$ cat config.mk
export PLATFORM = asap7
export DESIGN_NAME = costas_phase_estimator_flat
export DESIGN_NICKNAME = d
export VERILOG_FILES = /design/src/rtl/costas_phase_estimator_pkg.sv /design/src/rtl/costas_phase_estimator_if.sv /design/src/rtl/costas_phase_estimator_iq_mixer.sv /design/src/rtl/costas_phase_estimator.sv /design/src/flat_wrapper.sv
export SDC_FILE = /design/constraint.sdc
export NUM_CORES = 2
export LEC_CHECK = 0
export ABC_CLOCK_PERIOD_IN_PS = 5900
export BUFFER_PORTS_ARGS = -buffer_cell BUFx2_ASAP7_75t_R
export CELL_PAD_IN_SITES_DETAIL_PLACEMENT = 2
export CELL_PAD_IN_SITES_GLOBAL_PLACEMENT = 2
export CORE_MARGIN = 1
export CORE_UTILIZATION = 35
export CORNER = WC
export CTS_CLUSTER_SIZE = 25
export DETAILED_ROUTE_END_ITERATION = 10
export PLACE_DENSITY_LB_ADDON = 0.1
export SYNTH_ARGS = -nofsm -noshare
export SYNTH_HDL_FRONTEND = slang
export SYNTH_SLANG_ARGS = --single-unit
$ cat constraint.sdc
# times in ps, capacitances in fF
create_clock -name clk -period 5900 [get_ports clk]
set_clock_uncertainty 20 [all_clocks]
set_input_delay 590 -clock clk [delete_from_list [all_inputs] [get_ports clk]]
set_output_delay 590 -clock clk [all_outputs]
set_load 2 [all_outputs]
$ cat src/rtl/costas_phase_estimator_pkg.sv
// Costas loop phase estimator: shared types and widths.
// State encoding and fixed-point formats used across the block.
package costas_pkg;

    localparam int PHASE_W = 32;
    localparam int Q_FRAC  = 30;
    localparam int DATA_W  = 16;

    typedef enum logic [1:0] {
        ST_ACCUM,
        ST_DETECT,
        ST_FILTER,
        ST_UPDATE
    } state_t;

endpackage

$ cat src/rtl/costas_phase_estimator_if.sv
// Costas loop phase estimator: sample in / phase out bundle.
// Master drives samples and carrier, slave returns the estimate.
interface costas_phase_estimator_if;
    import costas_pkg::*;

    logic                      in_valid;
    logic                      in_ready;
    logic signed [DATA_W-1:0]  rx_sample;
    logic signed [PHASE_W-1:0] cos_in;
    logic signed [PHASE_W-1:0] sin_in;
    logic signed [PHASE_W-1:0] phi_est;
    logic                      phi_valid;
    logic signed [PHASE_W-1:0] err_out;

    modport master (
        output in_valid,
        output rx_sample,
        output cos_in,
        output sin_in,
        input  in_ready,
        input  phi_est,
        input  phi_valid,
        input  err_out
    );

    modport slave (
        input  in_valid,
        input  rx_sample,
        input  cos_in,
        input  sin_in,
        output in_ready,
        output phi_est,
        output phi_valid,
        output err_out
    );

endinterface

$ cat src/rtl/costas_phase_estimator_iq_mixer.sv
// Costas loop phase estimator: I/Q down-mixer.
// Q2.30 carrier times sample, rescaled back to sample units.
module iq_mixer
    import costas_pkg::*;
(
    input  logic signed [DATA_W-1:0]  rx_sample,
    input  logic signed [PHASE_W-1:0] cos_in,
    input  logic signed [PHASE_W-1:0] sin_in,
    output logic signed [PHASE_W-1:0] i_prod,
    output logic signed [PHASE_W-1:0] q_prod
);

    localparam int PROD_W = DATA_W + PHASE_W;

    logic signed [PROD_W-1:0] i_full;
    logic signed [PROD_W-1:0] q_full;

    assign i_full = rx_sample * cos_in;
    assign q_full = rx_sample * sin_in;

    // Shifted products span 18 bits, so the 32-bit truncation is exact.
    assign i_prod = PHASE_W'(i_full >>> Q_FRAC);
    assign q_prod = -PHASE_W'(q_full >>> Q_FRAC);

endmodule

$ cat src/rtl/costas_phase_estimator.sv
// Costas loop phase estimator: integrate-and-dump, detector, PI filter.
// One phase update per DUMP_LEN accepted samples.
module costas_phase_estimator
    import costas_pkg::*;
#(
    parameter int DUMP_LEN  = 16,
    parameter int KP_SHIFT  = 4,
    parameter int KI_SHIFT  = 8,
    parameter int INTEG_LIM = 32767
) (
    input  logic                     clk,
    input  logic                     reset,
    costas_phase_estimator_if.slave  bus
);

    localparam int CW = (DUMP_LEN > 1) ? $clog2(DUMP_LEN) : 1;
    localparam int SW = PHASE_W + 2;
    localparam logic [CW-1:0] LAST = CW'(DUMP_LEN - 1);
    localparam logic signed [SW-1:0] LIM_HI = SW'(INTEG_LIM);
    localparam logic signed [SW-1:0] LIM_LO = -SW'(INTEG_LIM);

    state_t                    state;
    logic [CW-1:0]             count;
    logic signed [PHASE_W-1:0] i_acc;
    logic signed [PHASE_W-1:0] q_acc;
    logic signed [PHASE_W-1:0] integ;
    logic signed [PHASE_W-1:0] phi_est;
    logic signed [PHASE_W-1:0] err_out;
    logic                      phi_valid;

    logic signed [PHASE_W-1:0] i_prod;
    logic signed [PHASE_W-1:0] q_prod;
    logic signed [PHASE_W-1:0] err_c;
    logic signed [SW-1:0]      integ_sum;
    logic signed [PHASE_W-1:0] integ_sat;
    logic                      accept;

    iq_mixer u_mixer (
        .rx_sample (bus.rx_sample),
        .cos_in    (bus.cos_in),
        .sin_in    (bus.sin_in),
        .i_prod    (i_prod),
        .q_prod    (q_prod)
    );

    assign bus.in_ready  = (state == ST_ACCUM);
    assign bus.phi_est   = phi_est;
    assign bus.phi_valid = phi_valid;
    assign bus.err_out   = err_out;

    assign accept = bus.in_valid && (state == ST_ACCUM);

    // Detector and saturating integrator input, evaluated from registers.
    always_comb begin
        err_c     = i_acc[PHASE_W-1] ? -q_acc : q_acc;
        integ_sum = SW'(integ) + SW'(err_out >>> KI_SHIFT);
        integ_sat = integ_sum[PHASE_W-1:0];
        if (integ_sum > LIM_HI) begin
            integ_sat = LIM_HI[PHASE_W-1:0];
        end else if (integ_sum < LIM_LO) begin
            integ_sat = LIM_LO[PHASE_W-1:0];
        end
    end

    // Frame FSM: accumulate, detect, filter, then update the phase.
    always_ff @(posedge clk) begin
        if (reset) begin
            state     <= ST_ACCUM;
            count     <= '0;
            i_acc     <= '0;
            q_acc     <= '0;
            integ     <= '0;
            phi_est   <= '0;
            err_out   <= '0;
            phi_valid <= 1'b0;
        end else begin
            phi_valid <= 1'b0;
            unique case (state)
                ST_ACCUM: begin
                    if (accept) begin
                        i_acc <= i_acc + i_prod;
                        q_acc <= q_acc + q_prod;
                        if (count == LAST) begin
                            count <= '0;
                            state <= ST_DETECT;
                        end else begin
                            count <= count + 1'b1;
                        end
                    end
                end
                ST_DETECT: begin
                    err_out <= err_c;
                    state   <= ST_FILTER;
                end
                ST_FILTER: begin
                    integ <= integ_sat;
                    state <= ST_UPDATE;
                end
                ST_UPDATE: begin
                    phi_est   <= phi_est + integ + (err_out >>> KP_SHIFT);
                    phi_valid <= 1'b1;
                    i_acc     <= '0;
                    q_acc     <= '0;
                    state     <= ST_ACCUM;
                end
                default: state <= ST_ACCUM;
            endcase
        end
    end

endmodule

$ cat src/flat_wrapper.sv
// flat-port wrapper written by rule: the top's interface ports become plain ports
module costas_phase_estimator_flat import costas_pkg::*;
#(
    parameter int DUMP_LEN  = 16,
    parameter int KP_SHIFT  = 4,
    parameter int KI_SHIFT  = 8,
    parameter int INTEG_LIM = 32767
)
  (clk, reset, bus_in_valid, bus_rx_sample, bus_cos_in, bus_sin_in, bus_in_ready, bus_phi_est, bus_phi_valid, bus_err_out);
  costas_phase_estimator_if bus_i ();
  input  logic clk;
  input  logic reset;
  input wire logic [$bits(bus_i.in_valid)-1:0] bus_in_valid;
  input wire logic [$bits(bus_i.rx_sample)-1:0] bus_rx_sample;
  input wire logic [$bits(bus_i.cos_in)-1:0] bus_cos_in;
  input wire logic [$bits(bus_i.sin_in)-1:0] bus_sin_in;
  output wire logic [$bits(bus_i.in_ready)-1:0] bus_in_ready;
  output wire logic [$bits(bus_i.phi_est)-1:0] bus_phi_est;
  output wire logic [$bits(bus_i.phi_valid)-1:0] bus_phi_valid;
  output wire logic [$bits(bus_i.err_out)-1:0] bus_err_out;
  assign bus_i.in_valid = bus_in_valid;
  assign bus_i.rx_sample = bus_rx_sample;
  assign bus_i.cos_in = bus_cos_in;
  assign bus_i.sin_in = bus_sin_in;
  assign bus_in_ready = bus_i.in_ready;
  assign bus_phi_est = bus_i.phi_est;
  assign bus_phi_valid = bus_i.phi_valid;
  assign bus_err_out = bus_i.err_out;
  costas_phase_estimator #(.DUMP_LEN(DUMP_LEN), .KP_SHIFT(KP_SHIFT), .KI_SHIFT(KI_SHIFT), .INTEG_LIM(INTEG_LIM)) u_core (.clk(clk), .reset(reset), .bus(bus_i));
endmodule
==> qor.txt <==
Row cnt - 167
GRT Total Usage - 10.4%
CTS clk-pin slew, worst paths - 20 ps
GRT busiest layer - M2
CTS tree - done
First-pass GRT wire length - 29.4 mm
DR vias/cell - 7.29
Post-DP HPWL - 15.6 mm
Setup_tns - 0 ps
Critical path required time - 5946 ps
Port bufs - 148
Synthesized flop and latch total - 151
Worst hold slack - 56.5 ps
YS warnings - 1
Number of hold-slack violations in the final timing report - 0
Startpoint types - input pin
Count leader, synth - INVx1
Final wirelength - 19.0 mm
Post-synthesis compound-gate area fraction - 12.4%
Hold Path Class - reg -> reg
Xor-xnor portion of the synthesized cell area - 10.4%
Die W - 47.3 um
Synth Cell Area - 718 um^2
Via Count - 50600
Cell taking the most area after synthesis - FAx1
RSZ-0062 raised after global routing - no
Remaining antenna violation count - 0
Ports - 149
Die ar. - 0.00224 mm^2
Post-synth top area share - 27.2%
Max_slew headroom - 15.0%
Worst setup EP type - flip-flop
Actual slew at the worst max-slew pin - 272 ps
Yosys cell types - 50
Filler cell count in the final layout - 12800
Die Ht - 47.3 um
Status - finished clean
Post-synth ARST share - 0%
Synth Flop Type - DFFHQNx1
Fin. max-slew vios - 0
Multi-input logic area - 568 um^2
Critical path data arrival time - 2696 ps
Layout cell share with drive strength beyond 1 - 34.0%
Remaining DRCs - 0
Syn_nets - 7754
1st-pass router iterations - 5
Core area - 0.00204 mm^2
Vias in the first global route - 51300
Grt M3 use - 21.8%
Max incr delay on CP - 198 ps
Initial Utilization - 35.2%
Minimum clock period - 2650 ps
Crit Path Max Fanout - 41
Crit share post-route - 44.9%
Hold-fix buffers, CTS - 0
M2 WL - 8.44 mm
CTS Buf Count - 17
Endpoints failing setup - 0
Area contributors post-synth - FAx1 (27%), AND2x2 (11%), INVx1 (11%), XNOR2x2 (7.0%), DFFHQNx1 (6.1%)
Buffer depth of the longest clock path - 2
Register area - 44.1 um^2
MaxCap Viol Count - 0
# diodes - 0
DR iter-0 viols - 1217
Mapped Cells - 6715
Synth cell count leaders - INVx1 (1738), FAx1 (956), AND2x2 (915)
Clk Latency, worst-skew pair - 103 ps
Crit Path Class - in -> reg
Global route overflow - 0
GRT M4 Usage - 1.29%
Largest net degree at the start of global routing - 54
RePlAce Congestion - 0.573
Critical path's slowest cell - FAx1
Fmax - 0.377 GHz
Sink Count - 151
Layout area overhead - 1.07%
Post-synthesis sequential area ratio - 6.13%
CTS H-tree lvls - 4
Post-cts gate resize count - 0
Average wire per standard cell - 2.74 um
M2 Use GR - 26.3%
M4 WL - 840 um
Largest family of logic cells by synthesized area - adder cells
M3 wire length - 9.59 mm
Area fraction in and, or, nand and nor cells after synthesis - 25.6%
Mean post-synth cell area - 0.107 um^2
Adder-cell share of the synthesized area - 30.6%
Setup bufs post-CTS - 0
Root buf cell - BUFx16f
R2r setup slk - 4062 ps
Nets@finish - 7555
-- cell families (layout without fill, tap and decap cells) --
family | Yosys count | after routing
and+or+nand+nor | 2041 | 2041
xor gates and xnor gates | 467 | 467
AOI/OAI and AO/OA | 762 | 762
DFF | 151 | 151
adders and majority gates | 1142 | 1142
buffers and inverters | 2152 | 1966
-- final cells by class --
class / instances / area share, %
sequential: 151 / 6.07
clock inverter: 11 / 0.285
timing repair buffer: 195 / 2.10
clock buffer: 21 / 1.15
tap: 418 / 1.68
multi-input combinational: 4412 / 78.2
inverter: 1739 / 10.5
-- routing by layer --
layer	part of all wire, %	vias to the layer above
M1	-	17700
M2	44	31400
M3	50	1493
M4	4.4	135
M5	0.90	0
M6	0	0
M7	0	-
-- stage by stage --
stage               util, %  std cells  instance area, um^2  setup slack [ps]
CTS                    35.6       6947                  726              3264
finish                 35.6       6947                  726              3250
detailed placement     35.1       6915                  715              3157
global placement       35.1       6915                  715              3200
global route           35.6       6947                  726              3166
floorplan                 -       6715                  718              3400
-- registers in the layout (all words and copies together), names as in the netlist --
signal and cells:
u_core.bus.err_out 32, u_core.bus.phi_est 32, u_core.bus.phi_valid 1, u_core.count 4, u_core.i_acc 32, u_core.integ 16
u_core.q_acc 32, u_core.state 2
-- cell usage in the layout (no fill, tap or decap), drive strengths merged, types with 146 or more instances in the layout --
cell	instances
XNOR2	318
BUF	216
DFFHQN	151
INV	1746
AND3	190
XOR2	149
AND2	918
AO21	205
FA	956
MAJ	186
NOR2	219
NAND2	291
OA21	146
-- worst max-delay path: cells and delay by family --
family	cells	cell delay, ps
fa+ha+maj	7	699
simple gates	12	606
compound gates	11	417
buf+inv	4	266
xor+xnor	2	93
-- worst paths after layout --
| kind | cells after the start | endpoint | startpoint |
|---|---|---|---|
| min | 1 | u_core.bus.phi_est[14] | u_core.bus.phi_est[14] |
| max | 36 | u_core.q_acc[29] | bus_rx_sample[1] |
| min reg2reg | 1 | u_core.bus.phi_est[14] | u_core.bus.phi_est[14] |
| max reg2reg | 41 | u_core.bus.phi_est[31] | u_core.integ[1] |
Power is not shown: default switching activity piles up to over one toggle a cycle in this logic, so the estimate is an artifact.
